[config.mk]
export PLATFORM = asap7
export DESIGN_NAME = ob
export DESIGN_NICKNAME = d
export VERILOG_FILES = /design/src/rtl/ob.sv
export SDC_FILE = /design/constraint.sdc
export NUM_CORES = 1
export LEC_CHECK = 0
export ABC_AREA = 1
export BUFFER_PORTS_ARGS = -buffer_cell BUFx2_ASAP7_75t_R
export CAP_MARGIN = 20
export CORE_MARGIN = 1
export CORE_UTILIZATION = 44
export CORNER = BC
export DETAILED_ROUTE_END_ITERATION = 16
export PLACE_DENSITY = 0.77
export SYNTH_ARGS = -nofsm -noshare
export SYNTH_HDL_FRONTEND = slang
export SYNTH_SLANG_ARGS = --single-unit
[constraint.sdc]
# times in ps, capacitances in fF
create_clock -name clk -period 180 [get_ports clk]
set_input_delay 54 -clock clk [delete_from_list [all_inputs] [get_ports clk]]
set_output_delay 54 -clock clk [all_outputs]
set_load 1 [all_outputs]
[src/rtl/ob.sv]
// Output-port arbiter/mux: grants one of four input buffers round-robin,
// holds the grant from head to tail and forwards flits through a registered mux.
module ob #(
  parameter int PORT = 0,
  parameter int NIN  = 4,
  parameter int PKTW = 9
) (
  input  logic          clk,
  input  logic          rst,
  input  logic [PKTW:0] pkti0,
  input  logic [PKTW:0] pkti1,
  input  logic [PKTW:0] pkti2,
  input  logic [PKTW:0] pkti3,
  input  logic [3:0]    req,
  input  logic          full,
  output logic [3:0]    ack,
  output logic [PKTW:0] pkto,
  output logic          busy
);

  if (NIN != 4 || PORT < 0 || PORT > 3) begin : g_param_check
    $error("ob: only NIN=4 and PORT in 0..3 are supported");
  end

  typedef enum logic {IDLE = 1'b0, XFER = 1'b1} state_t;

  // Handshake: the granted input pops one flit on every cycle its ack bit is
  // high; ack is combinational so a full downstream suppresses the pop at once.
  state_t        state;
  logic [1:0]    ptr;
  logic [1:0]    gnt;
  logic [1:0]    pick;
  logic [1:0]    idx;
  logic [PKTW:0] sel;
  logic          accept;
  logic          is_tail;

  always_comb begin
    sel = pkti0;
    case (gnt)
      2'd0: sel = pkti0;
      2'd1: sel = pkti1;
      2'd2: sel = pkti2;
      2'd3: sel = pkti3;
      default: sel = pkti0;
    endcase
  end

  // Scan from the highest offset down so the nearest set bit after ptr wins.
  always_comb begin
    pick = ptr;
    idx  = ptr;
    for (int i = 3; i >= 0; i--) begin
      idx = ptr + 2'(i);
      if (req[idx]) pick = idx;
    end
  end

  assign accept  = (state == XFER) && !full;
  assign is_tail = (sel[PKTW:PKTW-1] == 2'b11);
  assign ack     = (!rst && accept) ? (4'b0001 << gnt) : 4'b0000;
  assign busy    = (state == XFER);

  always_ff @(posedge clk) begin
    if (rst) begin
      state <= IDLE;
      ptr   <= 2'd0;
      gnt   <= 2'd0;
      pkto  <= '0;
    end else begin
      pkto <= accept ? sel : '0;
      case (state)
        IDLE: begin
          if (req != 4'b0000) begin
            gnt   <= pick;
            state <= XFER;
          end
        end
        XFER: begin
          // The just-served input drops to lowest priority.
          if (accept && is_tail) begin
            state <= IDLE;
            ptr   <= gnt + 2'd1;
          end
        end
        default: state <= IDLE;
      endcase
    end
  end

endmodule

After elaboration in Yosys (flattened, before gate mapping)
Index checks and enable logic that the tools add are counted.
- flip-flop bits (word level): 15
- input port bits: 47
- add/sub/neg operators: 4
- $lt $le $gt $ge: 4
- equality and inequality tests: 4
- shifts and indexed selects: 1
- multiplexer cells: 17
- bitwise operators: 2
- reduce and logical (&&, ||, !) cells: 10
- operators with widths (cell ; number):
    10-bit one-hot mux with 4 select lines ; 1
    2-bit by 3-bit < comparator with 1-bit output (second input constant) ; 4
    1-bit binary-select mux with 2-bit select ; 4
    2-bit 2-to-1 mux ; 4
    2-bit equality test (second input constant) ; 3
    1-bit 2-to-1 mux ; 6
    2-bit by 1-bit adder with 2-bit output (second input constant) ; 2
    2-bit adder (second input constant) ; 2
    4-bit 2-to-1 mux ; 1
    2-bit AND reduction ; 2
    4-bit nonzero test ; 1
    1-bit by 2-bit left shift with 4-bit output (first input constant) ; 1
    1-bit logical AND ; 3
    2-bit by 1-bit equality test with 1-bit output (second input constant) ; 1
    1-bit zero test ; 2
    2-bit zero test ; 1
    1-bit NOT ; 2
    1-bit one-hot mux with 2 select lines ; 1
    2-bit OR reduction ; 1

Logic depth before layout (Yosys ltp)
Gate-level depths: netlist of run 1.
- depth after elaboration: 7
- gate-level depth with buffers: 9

Least setup slack after synthesis of run 1
Ideal clock, no wire load.
- kind: input to output
- start: input rst
- end: output ack[1]
- arrival time: 135.0 ps
- path slack: -9.0 ps
- cell stages on the path: 4
- path buffers: 1
- cells stage by stage: BUFx2 > INVx1 > AND2x2 > AND3x1
- word-level cells in the longest chain between the ends: 3
- ends and longest elaborated chain (what ; line ; text):
    start, declared ; 9 ; input logic rst,
    1-bit zero test ; 61 ; assign ack = (!rst && accept) ? (4'b0001 << gnt) : 4'b0000;
    1-bit logical AND ; 61 ;
    4-bit 2-to-1 mux ; 61 ;
    end, declared ; 16 ; output logic [3:0] ack,
Every way passes these cells.

Final worst setup path of run 1
- start: register gnt[0]
- end: output ack[0]
- word-level cells in the longest chain between the ends: 2
- ends and longest elaborated chain (what ; line ; text):
    start, declared ; 31 ; logic [1:0] gnt;
    start signal, assigned ; 75 ; gnt <= pick;
    1-bit by 2-bit left shift with 4-bit output ; 61 ;
    4-bit 2-to-1 mux ; 61 ;
Every way passes these cells.

==> impl_metrics.json, run 1 <==
{
  "routed_wl_um": 424,
  "worstPathBufferInverterCount": 2,
  "num_antenna_cells": 0,
  "avgSynthCellArea_um2": 0.112,
  "cts_buffer_depth": 2,
  "syn_area_um2": 18.4,
  "remaining_drc_errors": 0,
  "grt_pass1_wl_um": 676,
  "ys_ff_latch": 15,
  "synth.largest_area_cell": "DFFHQNx1",
  "place_area_um2": 25.4,
  "swShare_pct": 34.4,
  "grt_usage_pct": 7.50,
  "worstSetupPathType": "reg2out",
  "mostFrequentLayoutCells": "61 x BUFx2, 30 x BUFx3, 26 x INVx1",
  "power_switching_uw": 142,
  "synth.area.top_cells": "DFFHQNx1 24%, NOR2x1 8.5%, NAND2x1 7.1%, OAI21x1 7.0%, AO21x1 6.6%",
  "hpwlAfterDp_um": 357,
  "syn_nets": 212,
  "seqPwrFrac_pct": 34.3,
  "firstDrtPassIters": 3,
  "max_freq_mhz": 4960,
  "yosysWarnings": 1,
  "path_cells": "BUFx6f -> AND2x4 -> AND3x1 -> BUFx3",
  "row_count": 23,
  "h-tree-depth": 1,
  "synthCells": 165,
  "viasPerCell": 5.65,
  "synth_cell_type_count": 24,
  "root_buffer": "BUFx2",
  "worstMarginPinSlew_ps": 41.7,
  "clock_sinks": 15,
  "drt_iter0_markers": 20,
  "drive_gt1_share_pct": 51.8,
  "grt_overflow": 0,
  "die_area_um2": 71.8,
  "clock_skew_ps": 1.69,
  "grt_start_max_net_pins": 15,
  "powerDensity_mw_per_mm2": 15300,
  "cts_tree": "built",
  "period_share_pct": 112,
  "power.clock.fraction_pct": 17.1,
  "crit_required_ps": 126,
  "fin_nets": 303,
  "clk_latency_ps": 31,
  "die_h_um": 8.47,
  "combPwrFrac_pct": 48.7,
  "area_delta_synth_final_pct": 46.7,
  "crit_slowest_cell": "DFFHQNx2",
  "critPathCaptureType": "output pin",
  "grt_pass1_vias": 1637,
  "num_io_pins": 62,
  "cap_violations": 0,
  "final_common_cell": "BUFx2",
  "status": "finished, violations left",
  "core_um2": 39.9,
  "num-fill-cells": 215,
  "initial_utilization_pct": 46.2,
  "critPathTopFamily": "flip-flops",
  "min_path_type": "in2reg",
  "final_util_pct": 67.8,
  "avgRoutedWirePerCell_um": 1.41,
  "ys_seq_area_share_pct": 23.7,
  "intPower_uw": 271,
  "ctsHoldBuffers": 0,
  "setup_viol": 4,
  "hold_violations": 0,
  "period_needed_ps": 202,
  "setup_ws_ps": -21.6,
  "rsz0062_at_grt": "yes",
  "port_buffers": 61,
  "violations": "negative setup slack",
  "start_kind": "flip-flop",
  "die_w_um": 8.47,
  "path_clk_slew_ps": 20,
  "crit_fanout": 5,
  "max_stage_delay_ps": 56,
  "vias": 1700,
  "gp_congestion": 0.493,
  "cts_buffers": 3,
  "leakagePower_nw": 18.1,
  "total_power_uw": 414,
  "maxSlewHeadroom_pct": 87.0,
  "arrival_ps": 148,
  "peakVddDrop_mv": 4.60,
  "drtAntennaViolNets": 0,
  "fin_area_um2": 27.1,
  "synth_top_cell_area_share_pct": 23.7,
  "finalMaxSlewViolations": 0
}
[routing by layer]
layer	up-vias	part of all wire, %	global-route usage (%)	routed length [µm]
M7	-	0	0	0
M6	0	0	0	0
M5	0	10	3.88	44
M4	42	13	2.38	54
M3	128	44	14.5	185
M2	819	33	16.0	140
M1	711	-	-	-
[layout make-up]
class                   count  area (µm²)  share of cell area [%]
multi-input cells         113        12.1                    44.6
flip-flops and latches     15        4.39                    16.2
inverters                  31        1.47                    5.44
repair buffers             92        7.51                    27.7
clock buffers               4       0.292                    1.08
well taps                  46        1.34                    4.96
[worst paths after layout]
path                  startpoint  slack [ps]  depth (start not counted)                   to
max          gnt[0]$_SDFFE_PP0P_         -22                          4               ack[0]
min                          rst          42                          3      busy$_SDFF_PP0_
min reg2reg  ptr[1]$_SDFFE_PP0P_          59                          2  ptr[1]$_SDFFE_PP0P_
max reg2reg  ptr[0]$_SDFFE_PP0P_           4                         10  gnt[0]$_SDFFE_PP0P_
[repair_timing]
item / in CTS / in global routing
pin swaps: 2 / 3
gates resized for setup: 9 / 1
setup endpoints to repair: 4 / 7
setup buffers: 8 / 5
[worst min-delay path, stage by stage]
cell,delay (ps)
BUFx2,12
BUFx3,15
AOI21x1,6
[cells by family after synthesis]
kind of cell    share of synthesized area [%]
simple gates                             31.1
compound gates                           32.4
xor+xnor                                0.870
buf+inv                                  11.9
flops                                    23.7
[per-stage QoR]
| stage | instances | setup WS [ps] | hold WS (ps) | setup TNS, ps |
|---|---|---|---|---|
| 2_1_floorplan | 165 | 2.71 | 48.6 | 0 |
| 3_3_place_gp | 285 | 1.19 | 51.4 | 0 |
| 3_5_place_dp | 285 | -1.04 | 51.1 | -1.04 |
| 4_1_cts | 297 | -21.0 | 42.7 | -63.9 |
| 5_1_grt | 301 | -25.5 | 42.2 | -82.8 |
| 6_report | 301 | -21.6 | 42.0 | -66.2 |
[power groups by stage]
| stage | logic (mW) | clock network (mW) | registers, mW |
|---|---|---|---|
| after CTS | 0.194 | 0.0695 | 0.142 |
| after floorplan | 0.127 | 0 | 0.145 |
| after detailed placement | 0.179 | 0 | 0.145 |
| final | 0.201 | 0.0706 | 0.142 |
| after global routing | 0.210 | 0.0739 | 0.142 |
| after global placement | 0.179 | 0 | 0.146 |
[cell usage after synthesis]
cell      number
NOR2x2         3
AO22x1         8
BUFx3          3
NOR2x1        18
BUFx6f         1
AO21x1        14
AOI22x1        1
DFFHQNx1      15
NAND3x1        3
NAND2x1       15
INVx4          1
OAI21x1       11
OR3x2          1
BUFx12f        1
NAND2x2        3
AND2x4         3
AND3x1         6
AOI21x1        9
AND2x2         5
INVx2          3
XOR2x2         1
OA21x2        12
INVx1         27
BUFx2          1
[flip-flops by register name (all words and copies together) (netlist names)]
signal,count
gnt,2
busy,1
ptr,2
pkto,10
Note: power is estimated with default switching activity, not from simulation.
==> run 2: changes to the inputs <==
--- a/config.mk
+++ b/config.mk
@@ -5,11 +5,11 @@
 export SDC_FILE = /design/constraint.sdc
 export NUM_CORES = 1
 export LEC_CHECK = 0
-export ABC_AREA = 1
+export ABC_AREA = 0
 export BUFFER_PORTS_ARGS = -buffer_cell BUFx2_ASAP7_75t_R
 export CAP_MARGIN = 20
 export CORE_MARGIN = 1
-export CORE_UTILIZATION = 44
+export CORE_UTILIZATION = 41
 export CORNER = BC
 export DETAILED_ROUTE_END_ITERATION = 16
 export PLACE_DENSITY = 0.77
==> run 2 against run 1 <==
Against the previous run: the run still ends with negative setup slack unresolved; via count down 17%; first-iteration DRC count is 70% higher; critical path type unchanged; sequential power barely moved; flip-flop and latch count did not move.
==> impl_metrics.json, run 2 <==
{
  "routed_wl_um": 345,
  "fin_nets": 257,
  "min_path_type": "in2reg",
  "hp-start": "rst",
  "yosysWarnings": 1,
  "regToRegSetupSlack_ps": -10,
  "drt_iter0_markers": 34,
  "clock_sinks": 15,
  "h-tree-depth": 1,
  "r2r-end": "ptr[1]$_SDFFE_PP0P_",
  "core_um2": 33.4,
  "grt_usage_pct": 7.09,
  "whs_ps": 27.3,
  "syn_area_um2": 14.5,
  "leakagePower_nw": 15.8,
  "crit_required_ps": 126,
  "row_count": 21,
  "path_clk_slew_ps": 21,
  "setup_viol": 6,
  "max_freq_mhz": 5000,
  "ys.flop_type": "DFFHQNx1",
  "synth_top_cell_area_share_pct": 30.1,
  "cts_buffer_depth": 2,
  "finalMaxSlewViolations": 0,
  "setup_ws_ps": -19.9,
  "largest_reg_flops": 10,
  "initial_utilization_pct": 43.5,
  "grt_pass1_vias": 1405,
  "hold_end": "busy$_SDFF_PP0_",
  "synth.largest_area_cell": "DFFHQNx1",
  "ys_seq_area_share_pct": 30.1,
  "worstMarginPinSlew_ps": 33.8,
  "vias": 1406,
  "regMostFlops": "pkto",
  "synth_common_cells": "23 x INVx1, 17 x AO21x1, 15 x AND2x2, 15 x DFFHQNx1, 12 x OA211x2",
  "cap_violations": 0,
  "synthArstFlopShare_pct": 0,
  "mostFrequentLayoutCells": "59 x BUFx2, 21 x INVx1, 17 x BUFx3",
  "ctsHoldBuffers": 0,
  "post-place-ws_ps": -17.7,
  "synth.area.top_cells": "DFFHQNx1 30%, AO21x1 10%, OA211x2 9.6%, AND2x2 9.0%, INVx1 6.9%",
  "grt_pass1_wl_um": 551,
  "num_io_pins": 62,
  "num_antenna_cells": 0,
  "final_common_cell": "BUFx2",
  "port_buffers": 61,
  "ys_ff_latch": 15,
  "peakVddDrop_mv": 20.4,
  "drive_gt1_share_pct": 59.8,
  "maxSlewHeadroom_pct": 89.4,
  "firstDrtPassIters": 3,
  "synthCells": 134,
  "wl_m3_um": 154,
  "period_needed_ps": 200,
  "die_h_um": 7.95,
  "powerDensity_mw_per_mm2": 18800,
  "viasPerCell": 5.60,
  "avgSynthCellArea_um2": 0.108,
  "violations": "negative setup slack",
  "m4_length_um": 33,
  "largestRegisters": "pkto x10, gnt x2, ptr x2",
  "avgRoutedWirePerCell_um": 1.37,
  "worstSetupPathType": "reg2out",
  "grt_start_max_net_pins": 13,
  "synth.most_common_cell": "INVx1",
  "holdPathStages": 2,
  "syn_nets": 181,
  "clk_latency_ps": 33,
  "crit_fanout": 12,
  "critPathCaptureType": "output pin",
  "drtAntennaViolNets": 0,
  "remaining_drc_errors": 0,
  "area_delta_synth_final_pct": 54.6,
  "gp_congestion": 0.510,
  "hold_violations": 0,
  "grt_overflow": 0,
  "period_share_pct": 111,
  "m2_length_um": 115,
  "root_buffer": "BUFx2",
  "clock_skew_ps": 2.22,
  "rr_startpoint": "gnt[0]$_SDFFE_PP0P_",
  "rsz0062_at_grt": "yes",
  "synth_cell_type_count": 21,
  "die_w_um": 7.95,
  "die_area_um2": 63.2,
  "r2r_cells": 7,
  "arrival_ps": 146,
  "cts_tree": "built",
  "hpwlAfterDp_um": 294,
  "status": "finished, violations left",
  "start_kind": "flip-flop",
  "cts_buffers": 3
}
==> run 2: metrics by stage <==
stage	util, %	instances	instance area [µm²]	total power, mW	setup TNS [ps]
detailed placement	63.1	245	21.1	0.276	-75.2
finish	67.3	251	22.5	0.422	-95.8
floorplan	-	134	14.6	0.228	-2.91
global placement	63.1	245	21.1	0.275	-70.7
CTS	67.7	252	22.6	0.424	-93.5
global route	67.3	251	22.5	0.432	-122
==> run 2: cell families after synthesis <==
group                  count (synthesis)  share of synthesized area [%]
AO/OA/AOI/OAI                         38                           27.2
XOR/XNOR                               1                           1.10
AND/OR/NAND/NOR                       50                           30.6
flip-flops                            15                           30.1
buffers and inverters                 30                           10.9
==> run 2: area by class of cell <==
type,instances,area [µm²]
fillers,194,10.9
multi-input cells,89,8.69
well taps,42,1.22
flip-flops and latches,15,4.37
repair buffers,78,6.42
clock buffers,4,0.656
inverters,23,1.09
==> run 2: worst max-delay path, cell delays in order (launching register included) <==
cell and delay (ps):
DFFHQNx1 42, BUFx6f 16, BUFx3 20, AND3x1 20, BUFx3 13
==> run 2: metal layers <==
layer | up-vias | part of all wire [%] | GRT usage [%]
M1 | 598 | - | -
M2 | 681 | 33 | 13.1
M7 | - | 0 | 0
M4 | 43 | 9.6 | 2.66
M3 | 84 | 45 | 13.3
M5 | 0 | 12 | 6.16
M6 | 0 | 0 | 0
==> run 2: worst max-delay path by stage <==
stage | depth (start not counted) | start | end | slack (ps)
CTS | 4 | busy$_SDFF_PP0_ | ack[2] | -20
floorplan | 6 | gnt[0]$_SDFFE_PP0P_ | ptr[1]$_SDFFE_PP0P_ | -1
global route | 4 | busy$_SDFF_PP0_ | ack[2] | -26
global placement | 5 | rst | ack[1] | -16
detailed placement | 5 | rst | ack[2] | -18
finish | 4 | gnt[0]$_SDFFE_PP0P_ | ack[2] | -20
==> run 2: power breakdown <==
part | internal, mW | switching, mW
clock network | 0.0961 | 0.0451
registers | 0.134 | 0.00422
logic | 0.0865 | 0.0555
total | 0.317 | 0.105
==> run 2: timing repair <==
action	4_1_cts	5_1_grt
setup buffers	3	0
resized for setup	18	1
pin swaps	4	5
endpoints found under the setup margin	4	8
